===== src/rtl/alu_mult_seq.sv =====
// alu_mult_seq
// Multi-cycle MULT/MULTU sequencer that borrows the execute-stage ALU as its
// only adder. Signed operands are reduced to magnitudes, multiplied by
// shift-and-add (one ALU add per multiplier bit) and the 2N-bit product is
// negated back when the operand signs differ.
//
// Ports
//   clk, rst_n            : clock, asynchronous active-low reset
//   start                 : request, sampled only while idle
//   signed_op             : 1 = MULT (two's complement), 0 = MULTU
//   op_a, op_b            : multiplicand / multiplier, sampled with start
//   busy                  : high in every state except IDLE
//   done                  : one-cycle pulse when hi/lo are final
//   hi, lo                : product words, held until the next accepted start
//   alu_a, alu_b          : ALU operand drive
//   alu_control           : ALU opcode drive (ADDU or SUBU only)
//   alu_out, alu_cout     : combinational ALU result and carry/borrow bit
`timescale 1ns/1ps
module alu_mult_seq #(
    parameter int DATA_WIDTH = 16,
    parameter int OP_SIZE    = 4
) (
    input  logic                  clk,
    input  logic                  rst_n,
    input  logic                  start,
    input  logic                  signed_op,
    input  logic [DATA_WIDTH-1:0] op_a,
    input  logic [DATA_WIDTH-1:0] op_b,
    output logic                  busy,
    output logic                  done,
    output logic [DATA_WIDTH-1:0] hi,
    output logic [DATA_WIDTH-1:0] lo,
    output logic [DATA_WIDTH-1:0] alu_a,
    output logic [DATA_WIDTH-1:0] alu_b,
    output logic [OP_SIZE-1:0]    alu_control,
    input  logic [DATA_WIDTH-1:0] alu_out,
    input  logic                  alu_cout
);

    localparam int CNT_W = (DATA_WIDTH > 1) ? $clog2(DATA_WIDTH) : 1;
    localparam logic [CNT_W-1:0]   CNT_LAST = CNT_W'(DATA_WIDTH - 1);
    localparam logic [OP_SIZE-1:0] ALU_ADDU = OP_SIZE'(14);
    localparam logic [OP_SIZE-1:0] ALU_SUBU = OP_SIZE'(13);
    localparam logic [DATA_WIDTH-1:0] ZERO_W = {DATA_WIDTH{1'b0}};

    typedef enum logic [2:0] {
        ST_IDLE   = 3'd0,
        ST_ABS_A  = 3'd1,
        ST_ABS_B  = 3'd2,
        ST_ITER   = 3'd3,
        ST_NEG_LO = 3'd4,
        ST_NEG_HI = 3'd5,
        ST_FIX_HI = 3'd6,
        ST_DONE   = 3'd7
    } state_e;

    state_e                state_q, state_d;
    logic [DATA_WIDTH-1:0] mcand_q, mcand_d;
    logic [DATA_WIDTH-1:0] hi_q, hi_d;
    logic [DATA_WIDTH-1:0] lo_q, lo_d;
    logic [CNT_W-1:0]      cnt_q, cnt_d;
    logic                  neg_q, neg_d;
    logic                  borrow_q, borrow_d;
    logic                  sgn_q, sgn_d;
    logic                  busy_q, busy_d;
    logic                  done_q, done_d;

    logic [DATA_WIDTH-1:0] alu_a_s;
    logic [DATA_WIDTH-1:0] alu_b_s;
    logic [OP_SIZE-1:0]    alu_ctl_s;

    // Next-state, datapath updates and ALU drive for the current state.
    always_comb begin
        state_d   = state_q;
        mcand_d   = mcand_q;
        hi_d      = hi_q;
        lo_d      = lo_q;
        cnt_d     = cnt_q;
        neg_d     = neg_q;
        borrow_d  = borrow_q;
        sgn_d     = sgn_q;
        alu_a_s   = ZERO_W;
        alu_b_s   = ZERO_W;
        alu_ctl_s = ALU_ADDU;

        case (state_q)
            ST_IDLE: begin
                if (start) begin
                    mcand_d = op_a;
                    lo_d    = op_b;
                    hi_d    = ZERO_W;
                    cnt_d   = {CNT_W{1'b0}};
                    sgn_d   = signed_op;
                    neg_d   = signed_op & (op_a[DATA_WIDTH-1] ^ op_b[DATA_WIDTH-1]);
                    state_d = signed_op ? ST_ABS_A : ST_ITER;
                end else begin
                    state_d = ST_IDLE;
                end
            end
            ST_ABS_A: begin
                // 0 - x; the most negative value maps to itself, which is
                // still the right unsigned magnitude.
                alu_ctl_s = ALU_SUBU;
                alu_b_s   = mcand_q;
                if (mcand_q[DATA_WIDTH-1]) begin
                    mcand_d = alu_out;
                end else begin
                    mcand_d = mcand_q;
                end
                state_d = ST_ABS_B;
            end
            ST_ABS_B: begin
                alu_ctl_s = ALU_SUBU;
                alu_b_s   = lo_q;
                if (lo_q[DATA_WIDTH-1]) begin
                    lo_d = alu_out;
                end else begin
                    lo_d = lo_q;
                end
                state_d = ST_ITER;
            end
            ST_ITER: begin
                // Add the multiplicand when the current multiplier bit is set,
                // then shift {carry, hi, lo} right by one.
                alu_ctl_s = ALU_ADDU;
                alu_a_s   = hi_q;
                alu_b_s   = lo_q[0] ? mcand_q : ZERO_W;
                hi_d      = {alu_cout, alu_out[DATA_WIDTH-1:1]};
                lo_d      = {alu_out[0], lo_q[DATA_WIDTH-1:1]};
                cnt_d     = cnt_q + CNT_W'(1);
                if (cnt_q == CNT_LAST) begin
                    state_d = sgn_q ? ST_NEG_LO : ST_DONE;
                end else begin
                    state_d = ST_ITER;
                end
            end
            ST_NEG_LO: begin
                // Borrow out of 0 - lo is 1 exactly when lo is nonzero; it is
                // the borrow into the upper word of the 2N-bit negation.
                alu_ctl_s = ALU_SUBU;
                alu_b_s   = lo_q;
                if (neg_q) begin
                    lo_d     = alu_out;
                    borrow_d = alu_cout;
                end else begin
                    borrow_d = 1'b0;
                end
                state_d = ST_NEG_HI;
            end
            ST_NEG_HI: begin
                alu_ctl_s = ALU_SUBU;
                alu_b_s   = hi_q;
                if (neg_q) begin
                    hi_d = alu_out;
                end else begin
                    hi_d = hi_q;
                end
                state_d = ST_FIX_HI;
            end
            ST_FIX_HI: begin
                alu_ctl_s = ALU_SUBU;
                alu_a_s   = hi_q;
                alu_b_s   = {{(DATA_WIDTH-1){1'b0}}, borrow_q};
                if (neg_q) begin
                    hi_d = alu_out;
                end else begin
                    hi_d = hi_q;
                end
                state_d = ST_DONE;
            end
            ST_DONE: begin
                state_d = ST_IDLE;
            end
            default: begin
                state_d = ST_IDLE;
            end
        endcase

        busy_d = (state_d != ST_IDLE);
        done_d = (state_d == ST_DONE);
    end

    // State and datapath registers.
    always_ff @(posedge clk or negedge rst_n) begin
        if (!rst_n) begin
            state_q  <= ST_IDLE;
            mcand_q  <= ZERO_W;
            hi_q     <= ZERO_W;
            lo_q     <= ZERO_W;
            cnt_q    <= {CNT_W{1'b0}};
            neg_q    <= 1'b0;
            borrow_q <= 1'b0;
            sgn_q    <= 1'b0;
            busy_q   <= 1'b0;
            done_q   <= 1'b0;
        end else begin
            state_q  <= state_d;
            mcand_q  <= mcand_d;
            hi_q     <= hi_d;
            lo_q     <= lo_d;
            cnt_q    <= cnt_d;
            neg_q    <= neg_d;
            borrow_q <= borrow_d;
            sgn_q    <= sgn_d;
            busy_q   <= busy_d;
            done_q   <= done_d;
        end
    end

    assign busy        = busy_q;
    assign done        = done_q;
    assign hi          = hi_q;
    assign lo          = lo_q;
    // ALU drive must be same-cycle so the adder result lands in the state
    // registers on the next edge.
    assign alu_a       = alu_a_s;
    assign alu_b       = alu_b_s;
    assign alu_control = alu_ctl_s;

endmodule


===== config.mk =====
export PLATFORM = ihp-sg13g2
export DESIGN_NAME = alu_mult_seq
export DESIGN_NICKNAME = d
export VERILOG_FILES = /design/src/rtl/alu_mult_seq.sv
export SDC_FILE = /design/constraint.sdc
export NUM_CORES = 1
export LEC_CHECK = 0
export ABC_AREA = 1
export BUFFER_PORTS_ARGS = -buffer_cell sg13g2_buf_2
export CORE_ASPECT_RATIO = 2
export CORE_MARGIN = 20
export CORE_UTILIZATION = 58
export CTS_BUF_LIST = sg13g2_buf_8 sg13g2_buf_16
export CTS_CLUSTER_SIZE = 4
export DETAILED_ROUTE_END_ITERATION = 12
export PLACE_DENSITY = 0.95
export REMOVE_ABC_BUFFERS = 1
export SLEW_MARGIN = 5
export SYNTH_ARGS = -nofsm -noshare
export SYNTH_HDL_FRONTEND = slang
export SYNTH_SLANG_ARGS = --single-unit

===== constraint.sdc =====
create_clock -name clk -period 1.6 [get_ports clk]
set_input_delay 0.16 -clock clk [delete_from_list [all_inputs] [get_ports clk]]
set_output_delay 0.16 -clock clk [all_outputs]
set_load 0.02 [all_outputs]

### Yosys cells after proc, flatten, opt, wreduce, memory -nomap -nowiden

Cells that the tools add are included.

| word-level totals | value |
|---|---|
| output and inout port bits | 70 |
| logic and storage cells | 67 |
| bits of input ports | 53 |
| register bits after elaboration | 60 |

| operators by class | value |
|---|---|
| bitwise gates (word level) | 2 |
| equality and inequality tests | 14 |
| multiplexer cells | 21 |
| reduce and logical (&&, ||, !) cells | 17 |
| add/sub/neg operators | 1 |

Operators with widths:

| operator | number |
|---|---|
| 16-bit two-way mux | 8 |
| 16-bit one-hot mux with 5 select lines | 1 |
| 16-bit one-hot mux with 4 select lines | 1 |
| 16-bit one-hot mux with 3 select lines | 1 |
| 16-bit one-hot mux with 2 select lines | 1 |
| 3-bit one-hot mux with 8 select lines | 1 |
| 3-bit == test, second input constant | 5 |
| 3-bit AND reduction | 3 |
| 2-bit two-way mux | 4 |
| 2-bit inequality test, second input constant | 4 |
| 4-bit one-hot mux with 2 select lines | 1 |
| 3-bit by 2-bit == test with 1-bit output, second input constant | 2 |
| 2-bit AND reduction | 3 |
| 3-bit nonzero test | 2 |
| 2-bit OR reduction | 3 |
| 5-bit OR reduction | 1 |
| 4-bit by 1-bit adder with 4-bit output, second input constant | 1 |
| 4-bit == test, second input constant | 1 |
| 4-bit two-way mux | 1 |
| 4-bit AND reduction | 1 |
| 2-bit nonzero test | 2 |
| 4-bit nonzero test | 1 |
| 3-bit by 1-bit == test with 1-bit output, second input constant | 1 |
| 3-bit logical NOT | 1 |
| 5 further kinds | 5 |

### Longest topological paths before layout

Gate-level depths: netlist of the first run.

| logic depth | value |
|---|---|
| depth in word-level cells | 4 |
| mapped depth | 11 |
| mapped depth without buffers | 9 |

### Worst setup path after synthesis of the first run

Ideal clock, no wire load.

| timing path | value |
|---|---|
| path type | reg-to-output |
| start | reg state_q[1] |
| end | out alu_b[10] |
| path buffers | 3 |
| path slack | 0.370 ns |
| cell stages (with the launch flop) | 10 |
| arrival time | 1.070 ns |
| data required time | 1.440 ns |
| cells stage by stage | dfrbpq_1 buf_16 inv_8 nor2_2 nand2_2 buf_8 o21ai_1 inv_4 buf_8 o21ai_1 |

| on the way | value |
|---|---|
| word-level cells in the longest chain between the ends | 3 |
| elaborated cells between the ends (all ways) | 8 |
| classes of those cells | eq/ne (6); mux (1); reduce/logical (1) |

RTL lines:

| item | RTL line | source |
|---|---|---|
| start: declaration | 57 | `state_e state_q, state_d;` |
| start signal: assignment | 197 | `state_q <= state_d;` |
| 3-bit == test / 3-bit by 2-bit == test with 1-bit output (equally long branches) | 86 | `case (state_q)` |
| 2-bit OR reduction (no source line) | n/a |  |
| 16-bit one-hot mux with 5 select lines (*) | 86 |  |
| end: declaration | 34 | `output logic [DATA_WIDTH-1:0] alu_b,` |

Every way passes the cells marked *; elsewhere a longest branch is shown, timed or not.

### Final worst setup path of the first run

| timing path | value |
|---|---|
| start | reg state_q[0] |
| end | reg mcand_q[14] |

| on the way | value |
|---|---|
| word-level cells in the longest chain between the ends | 3 |
| elaborated cells between the ends (all ways) | 7 |
| classes of those cells | eq/ne (3); mux (1); reduce/logical (3) |

RTL lines:

| item | RTL line | source |
|---|---|---|
| 3-bit by 1-bit == test with 1-bit output / 3-bit logical NOT (equally long branches) | 86 |  |
| 2-bit inequality test (no source line) / 2-bit nonzero test (equally long branches) | n/a |  |
| 3-bit AND reduction (no source line) | n/a |  |
| end signal: assignment | 198 | `mcand_q <= mcand_d;` |
| end: declaration | 58 | `logic [DATA_WIDTH-1:0] mcand_q, mcand_d;` |

Parallel ways exist; a longest one is shown, timed or not.
A chain may end at the register's enable or synchronous reset.

==> results.md, run 1 <==
- VDD IR-drop max: 18,200 uV
- CP Class: register to register
- CP required: 1770 ps
- Syn Std Cell Area: 6890 um2
- Pin count of the biggest net entering global routing: 17
- N_taps: 0
- Share of cells above drive strength 1: 26.6%
- # port buffers: 120
- Initial antenna violation count: 0
- Worst stage delay on the critical path: 240 ps
- Startpoint types: register
- First-pass GRT wire length: ~30,000 um
- I/O Pins: around 120
- Max Cap Viol: 0
- Root Buffer: buf_8
- Core ar.: 11,600 um2
- CTS Hold Bufs: 0
- N_diodes: 0
- Wire per inst: approximately 32 um
- Die area: around 23,000 um2
- First-pass detailed-route iteration total: 5
- Pleak: 259 nW
- CTS tree: done
- Seq/Total Area, Yosys: 42.7%
- YS warnings: 1
- #FFs+latches synth: 60
- Mean Syn Cell Area: 13.4 um2
- Final period utilization: 98.4%
- Post-Synthesis Cells: 514
- Detailed Route WL: 22,300 um
- Total number of vias: 4,916
- Reg2Reg Setup Slack: around 25 ps
- Post-DP HPWL: 15,500 um
- Synth top area cells: dfrbpq_1 (43%), nand2_1 (11%), nor2_1 (7.9%)
- Final setup violation count: 0
- Max-fanout violation count: 1
- Number of unique standard cell types used by synthesis: 26
- Hold path cells: 3
- Clk_skew: 8.36 ps
- Crit-path leading delay family: buffers and inverters
- Sequential share of power: approximately a third
- RSZ-0062 raised after global routing: true
- Top-count cell post-synth: nand2_1
- DR vias/cell: 7.00
- Worst Path Arrival: 1740 ps
- Drt drc: 0
- Top cell type by total area after synthesis: dfrbpq_1
- CTS Buf Count: 17
- Levels on crit path: 9
- CP max-delay cell: dfrbpq_1
- CP dominant cell by count: buf_1
- Fmax achieved: 635 MHz
- Final Hold Fails: 0
- Reg2Reg Depth: 9
- Final Slew Violations: 0
- Routed Antenna Nets: 0
- Num Clock Sinks: 60
- RR Startpoint: state_q[0]$_DFF_PN0_
- Crit-path max FO: 8
- Slew @ Worst Pin: about 250 ps
- Starting Density: 59.3%
- Hold Path Sink: mcand_q[14]$_DFFE_PN0P_
- Min-delay src: op_a[14]
- Outcome: finished with violations
- Synth top area share: 42.7%
- Min Tclk post-route: 1570 ps
- Die X: 117 um
- PwrDens: between 1000 and 1500 nW/um2
- Number of global-route vias before repair: 4,202
- Overflow after GRT: 0
- CP bufs+invs: 4
- Sw frac: 40.0%
- Rel. slew slack: between 80% and 90%
- Area growth syn-to-layout: 29.1%
- Clk Latency, worst-skew pair: around 300 ps
- Setup crit end kind: register
- Clock share of power: 20.2%
- CP Cell Sequence: buf_1, nand2_2, buf_1, buf_2, nor2_2, nor2_1, buf_1, a22oi_1, nand2_1
- Psw: 4.11 mW
- Power, Total: 10.3 mW
- Class of the worst hold path: primary input to register
- Total track usage: 12.6%
- H-Tree Level Count: 4
- Site Rows: 40
- Combinational fraction of design power: 45.8%
- Max Root-Sink Buffers: 2
- Hold slack: 43.6 ps
- Worst r2r dst: mcand_q[14]$_DFFE_PN0P_
- Gp weighted congestion: 0.553
- Synth Flop Type: dfrbpq_1
- First DRT Iteration DRCs: 716
- Commonest cells post-synth: nand2_1 (101), nor2_1 (75), dfrbpq_1 (60)
- Die Ht: 194 um
- Internal Power: between 6 and 7 mW
- Fin nets: 753
- Worst-path clk slew: 30 ps
- Violated checks: max-fanout violations
[sequential cells by signal, summed over array words and instances (netlist names)]
name and count:
borrow_q 1, busy 1, cnt_q 4, done 1, hi 16, lo 16, mcand_q 16, neg_q 1
sgn_q 1, state_q 3
[how the worst max path moves through the flow]
stage,start,end,slack [ps]
after floorplan,state_q[1]$_DFF_PN0_,mcand_q[0]$_DFFE_PN0P_,60
after global placement,state_q[1]$_DFF_PN0_,alu_b[11],170
after detailed placement,state_q[1]$_DFF_PN0_,alu_b[12],50
after CTS,state_q[2]$_DFF_PN0_,alu_a[1],3
after global routing,state_q[1]$_DFF_PN0_,alu_b[12],-40
final,state_q[0]$_DFF_PN0_,mcand_q[14]$_DFFE_PN0P_,30
[tightest hold or removal path, stage by stage]
cell	delay, ps
buf_2	60
nand3_1	40
nand2_1	40
[routing by layer]
metal	part of all wire, %	GRT usage, %	wire [um]
Metal5	0.82	0	182
Metal4	18	3.51	4090
Metal3	35	15.5	7760
Metal2	46	34.9	10300
[cells by family after synthesis]
family,share of synthesized area [%]
AO/OA/AOI/OAI,14.1
XOR/XNOR,0.211
buffers and inverters,12.9
flip-flops,42.7
other,0.105
AND/OR/NAND/NOR,30.0
[metrics by stage]
| step | setup TNS [ps] | area (um2) | utilization (%) | setup WS (ps) | instances |
|---|---|---|---|---|---|
| final | 0 | 8890 | 76.6 | 25.2 | 702 |
| after global routing | -379 | 8890 | 76.6 | -43.5 | 702 |
| after CTS | 0 | 8750 | 75.4 | 3.36 | 690 |
| after detailed placement | 0 | 7890 | 68.0 | 45.9 | 660 |
| after global placement | 0 | 7890 | 68.0 | 166 | 660 |
| after floorplan | 0 | 6380 | - | 63.0 | 482 |
[power by group through the flow]
stage               Sequential (mW)  Combinational, mW  Clock (mW)
finish                         3.50               4.71        2.07
global route                   3.54               5.05        2.14
CTS                            3.46               4.35        2.07
detailed placement             3.47               4.17           0
global placement               3.44               4.01           0
floorplan                      3.58               2.23           0
[cell usage in the layout (no fill, tap or decap), drive strengths merged]
| cell type | netlist | final |
|---|---|---|
| nor2b | 1 | 1 |
| nand2b | 2 | 2 |
| tiehi | 1 | 2 |
| o21ai | 59 | 59 |
| nand3 | 53 | 53 |
| a221oi | 1 | 1 |
| buf | 33 | 216 |
| inv | 62 | 66 |
| nand4 | 1 | 1 |
| xor2 | 1 | 1 |
| nor2 | 81 | 81 |
| a21oi | 8 | 8 |
| a22oi | 31 | 31 |
| nor3 | 2 | 2 |
| nand2 | 118 | 118 |
| dfrbpq | 60 | 60 |
[repair_timing]
action	CTS	global route
resized for setup	6	12
setup buffers	9	12
pin swaps	3	7
endpoints found under the setup margin	27	31
[area by class of cell]
| cell class | count | area (um2) |
|---|---|---|
| Sequential cell | 60 | 2940 |
| Tie cell | 2 | 14.5 |
| Fill cell | 438 | 2720 |
| Clock inverter | 4 | 21.8 |
| Multi-Input combinational cell | 358 | 3060 |
| Timing Repair Buffer | 199 | 1730 |
| Inverter | 62 | 368 |
| Clock buffer | 17 | 749 |
(Power assumes the default switching activity.)
==> inputs of run 2 (changes only) <==
--- a/config.mk
+++ b/config.mk
@@ -13,6 +13,7 @@
 export CTS_BUF_LIST = sg13g2_buf_8 sg13g2_buf_16
 export CTS_CLUSTER_SIZE = 4
 export DETAILED_ROUTE_END_ITERATION = 12
+export HOLD_SLACK_MARGIN = 0.12
 export PLACE_DENSITY = 0.95
 export REMOVE_ABC_BUFFERS = 1
 export SLEW_MARGIN = 5
==> results.md, run 2 (synthesis results as in run 1) <==
- Outcome: finished with violations
- Violated checks: max-fanout violations, negative setup slack
- Final setup violation count: 5
- Total number of vias: 5,236
- Die Ht: around 190 um
- Final Worst Setup Slack: -31.1 ps
- CTS Buf Count: 17
- Gp weighted congestion: between 0.5 and 0.6
- Core ar.: 11,600 um2
- CP required: 1440 ps
- Fmax achieved: 613 MHz
- Worst-path clk slew: 30 ps
- VDD IR-drop max: between 30,000 and 40,000 uV
- Number of global-route vias before repair: around 4.7k
- DR vias/cell: 7.05
- I/O Pins: 123
- Class of the worst hold path: primary input to register
- Commonest non-fill, non-tap cells in the layout: buf_2 (130), nand2_1 (99), nor2_1 (72)
- Min Tclk post-route: 1630 ps
- Routed Metal4 length: 5270 um
- H-Tree Level Count: 4
- N_diodes: 0
- CTS tree: done
- Final non-filler cell total: 743
- Routed Antenna Nets: 0
- Num Clock Sinks: 60
- Overflow after GRT: 0
- Final period utilization: 102%
- First-pass detailed-route iteration total: 4
- Reg2Reg Depth: 10
- Hold slack: 133 ps
- Post-DP HPWL: 15,500 um
- Worst Path Arrival: between 1000 and 1500 ps
- Hold path cells: 3
- Final Slew Violations: 0
- Reg2Reg Setup Slack: 0 ps
- Starting Density: approximately three fifths
- Worst r2r dst: hi[11]$_DFFE_PN0P_
- Area growth syn-to-layout: 38.3%
- Pre-CTS setup slack: 45.9 ps
- WL Metal2: between 10,000 and 15,000 um
- RR Startpoint: state_q[1]$_DFF_PN0_
- Clk_skew: 4.64 ps
- Total track usage: between 10 and 15%
- CP Class: register to primary output
- Power, Total: approximately 11 mW
- Startpoint types: register
- Drt drc: 0
- Setup crit end kind: primary output
- Wire per inst: 33.8 um
- Crit-path leading delay family: buffers and inverters
- Setup_tns: -60.3 ps
- Placed cells: 660
- Max-fanout violation count: 1
- Slew @ Worst Pin: 255 ps
- Min-delay src: alu_out[12]
- Site Rows: 40
- Share of cells above drive strength 1: about a quarter
- First-pass GRT wire length: 34,400 um
- Clk Latency, worst-skew pair: 290 ps
- Root Buffer: buf_8
- N_taps: 0
- Die X: 117 um
- First DRT Iteration DRCs: 685
- Max Cap Viol: 0
- Most common cell after layout, fill and taps aside: buf_2
- Max Root-Sink Buffers: 2
- Final Hold Fails: 0
- Die area: between 20,000 and 25,000 um2
- Final Core Density: 82.0%
- Placed inst area: 7890 um2
- Pleak: 239 nW
- CP Cell Sequence: inv_8, nor2_2, nand2_2, o21ai_1, buf_2, inv_4, buf_1, o21ai_1, buf_2
- CP bufs+invs: 5
- Initial antenna violation count: 0
- Detailed Route WL: 25,100 um
- CP max-delay cell: dfrbpq_2
- Rel. slew slack: between 80% and 90%
- PwrDens: 1110 nW/um2
- Metal3 wire len: slightly below 9000 um
- # port buffers: 120
- Pin count of the biggest net entering global routing: 17
- Design Area, Final: between 9000 and 10,000 um2
- Hold Path Sink: mcand_q[12]$_DFFE_PN0P_
- Worst stage delay on the critical path: 250 ps
- Crit-path max FO: 6
- Fin nets: 794
-- run 2: layout make-up --
| class | instances | area [um2] |
|---|---|---|
| Multi-Input combinational cell | 358 | 3070 |
| Tie cell | 2 | 14.5 |
| Inverter | 62 | 368 |
| Fill cell | 367 | 2080 |
| Sequential cell | 60 | 2940 |
| Clock inverter | 4 | 21.8 |
| Clock buffer | 17 | 749 |
| Timing Repair Buffer | 240 | 2360 |
-- run 2: power by group --
| group | internal [mW] | switching, mW |
|---|---|---|
| registers | 3.08 | 0.443 |
| clock network | 1.50 | 0.595 |
| logic | 1.67 | 3.32 |
-- run 2: tightest hold or removal path, stage by stage --
cell and delay (ps):
buf_2 80, a22oi_1 90, nand2_1 40
-- run 2: timing repair --
action | in CTS | in global routing
hold buffers | 35 | 0
hold endpoints to repair | 25 | 0
endpoints found under the setup margin | 27 | 42
pin swaps | 3 | 7
setup buffers | 9 | 18
gates resized for setup | 6 | 17
-- run 2: how the worst max path moves through the flow --
stage,endpoint,start,slack [ps],cells after the start
floorplan,mcand_q[0]$_DFFE_PN0P_,state_q[1]$_DFF_PN0_,60,6
global placement,alu_b[11],state_q[1]$_DFF_PN0_,170,8
detailed placement,alu_b[12],state_q[1]$_DFF_PN0_,50,8
CTS,alu_a[1],state_q[2]$_DFF_PN0_,3,8
global route,alu_b[14],state_q[1]$_DFF_PN0_,-70,9
finish,alu_b[14],state_q[1]$_DFF_PN0_,-30,9
-- run 2: routing by layer --
| layer | share of wire [%] | GRT usage [%] | up-vias |
|---|---|---|---|
| Metal2 | 44 | 38.4 | 2383 |
| Metal4 | 21 | 5.23 | 29 |
| Metal5 | 0.43 | 0 | - |
| Metal1 | - | - | 2158 |
| Metal3 | 35 | 17.0 | 666 |
==> inputs of run 3 (changes only) <==
--- a/config.mk
+++ b/config.mk
@@ -9,12 +9,12 @@
 export BUFFER_PORTS_ARGS = -buffer_cell sg13g2_buf_2
 export CORE_ASPECT_RATIO = 2
 export CORE_MARGIN = 20
-export CORE_UTILIZATION = 58
+export CORE_UTILIZATION = 54
 export CTS_BUF_LIST = sg13g2_buf_8 sg13g2_buf_16
 export CTS_CLUSTER_SIZE = 4
 export DETAILED_ROUTE_END_ITERATION = 12
 export HOLD_SLACK_MARGIN = 0.12
-export PLACE_DENSITY = 0.95
+export PLACE_DENSITY = 0.9
 export REMOVE_ABC_BUFFERS = 1
 export SLEW_MARGIN = 5
 export SYNTH_ARGS = -nofsm -noshare
==> constraint.sdc (replaced) <==
create_clock -name clk -period 1.8 [get_ports clk]
set_input_delay 0.36 -clock clk [delete_from_list [all_inputs] [get_ports clk]]
set_output_delay 0.36 -clock clk [all_outputs]
set_load 0.02 [all_outputs]
==> results.md, run 3 (synthesis results as in run 1) <==
- Reg2Reg Depth: 14
- Fmax achieved: approximately 570 MHz
- CP required: 1440 ps
- Max Cap Viol: 0
- Clk_skew: 3.62 ps
- DR vias/cell: 6.28
- Setup crit end kind: primary output
- Gp weighted congestion: 0.537
- Final setup violation count: 0
- Area growth syn-to-layout: 28.8%
- CTS Buf Count: 17
- Setup_tns: 0 ps
- CTS Hold Bufs: 0
- Die X: between 100 and 150 um
- Crit-path max FO: 8
- Clk Latency, worst-skew pair: a little under 300 ps
- Violated checks: max-fanout violations
- Worst Path Arrival: 1390 ps
- Rel. slew slack: 90.2%
- Root Buffer: buf_8
- Startpoint types: register
- Commonest non-fill, non-tap cells in the layout: buf_2 (127), nand2_1 (99), nor2_1 (75)
- Pleak: 287 nW
- Wire per inst: about 28 um
- Routed Antenna Nets: 0
- Hold slack: 238 ps
- I/O Pins: between 100 and 150
- Share of cells above drive strength 1: 26.2%
- Min Tclk post-route: between 1500 and 2000 ps
- Pin count of the biggest net entering global routing: 17
- Die Ht: approximately 200 um
- Drt drc: 0
- Placed inst area: ~7900 um2
- Power, Total: 8.90 mW
- Number of global-route vias before repair: 4,124
- Detailed Route WL: between 15,000 and 20,000 um
- Metal3 wire len: roughly 7000 um
- Fin nets: roughly 750
- N_taps: 0
- Class of the worst hold path: primary input to register
- Max Root-Sink Buffers: 2
- Highest metal used: Metal5
- CTS tree: done
- Hold path cells: 3
- VDD IR-drop max: 10,400 uV
- Slew @ Worst Pin: about 250 ps
- Worst-path clk slew: ~30 ps
- Overflow after GRT: 0
- Final Core Density: 71.9%
- Final Slew Violations: 0
- Design Area, Final: 8870 um2
- Total number of vias: 4,400
- Num Clock Sinks: 60
- H-Tree Level Count: 4
- Final period utilization: around 97%
- PwrDens: 1000 nW/um2
- # port buffers: 120
- Die area: 23,900 um2
- Site Rows: 41
- Final Hold Fails: 0
- CP Class: register to primary output
- RSZ-0062 raised after global routing: true
- Initial antenna violation count: 0
- Filler cell count: 589
- Reg2Reg Setup Slack: 150 ps
- Max-fanout violation count: 1
- Most common cell after layout, fill and taps aside: buf_2
- Total track usage: a little under an eighth
- First-pass detailed-route iteration total: 5
- Routed Metal4 length: 2330 um
- Starting Density: 55.8%
- Core ar.: 12,300 um2
- N_diodes: 0
- First DRT Iteration DRCs: 397
- WL Metal2: 10,300 um
- Post-DP HPWL: 15,100 um
- Outcome: finished with violations
- First-pass GRT wire length: a little under 30,000 um
-- run 3: critical path, cell delays in order (launching register included) --
cell,delay [ps]
dfrbpq_2,230
inv_8,40
nor2_2,110
nand2_2,90
o21ai_1,200
inv_4,80
buf_8,100
o21ai_1,110
buf_2,130
-- run 3: metal layers --
layer | vias up | GRT usage [%]
Metal1 | 2083 | -
Metal2 | 1981 | 32.5
Metal3 | 330 | 14.1
Metal4 | 6 | 1.57
Metal5 | - | 0
-- run 3: final cells by class --
cell class / count / area (um2) / area share (%)
tie cells: 2 / 14.5 / 0.164
repair buffers: 198 / 1710 / 19.3
inverters: 62 / 368 / 4.15
flip-flops and latches: 60 / 2940 / 33.2
clock buffers: 17 / 749 / 8.44
multi-input cells: 358 / 3060 / 34.5
clock inverters: 4 / 21.8 / 0.245
-- run 3: timing repair --
| item | CTS | global route |
|---|---|---|
| pin swaps | 3 | 4 |
| setup endpoints to repair | 27 | 27 |
| resized for setup | 4 | 8 |
| setup buffers | 12 | 9 |
-- run 3: through the flow --
| stage | std cells | setup WS, ps |
|---|---|---|
| 2_1_floorplan | 482 | 207 |
| 3_3_place_gp | 659 | 237 |
| 3_5_place_dp | 659 | 133 |
| 4_1_cts | 692 | 24.9 |
| 5_1_grt | 701 | -45.8 |
| 6_report | 701 | 53.0 |
-- run 3: final timing paths --
check                                             from                      end
worst max-delay path              state_q[1]$_DFF_PN0_                alu_b[13]
worst min-delay path                          op_a[13]  mcand_q[13]$_DFFE_PN0P_
worst max register to register    state_q[0]$_DFF_PN0_       hi[11]$_DFFE_PN0P_
worst min register to register  mcand_q[6]$_DFFE_PN0P_   mcand_q[6]$_DFFE_PN0P_
max in group asynchronous                        rst_n        hi[2]$_DFFE_PN0P_
min in group asynchronous                        rst_n        hi[0]$_DFFE_PN0P_
-- run 3: power breakdown --
part,internal (mW),total (mW),switching (mW)
combinational,1.41,3.99,2.58
clock,1.33,1.84,0.505
sequential,2.74,3.07,0.334
total,5.49,8.90,3.42
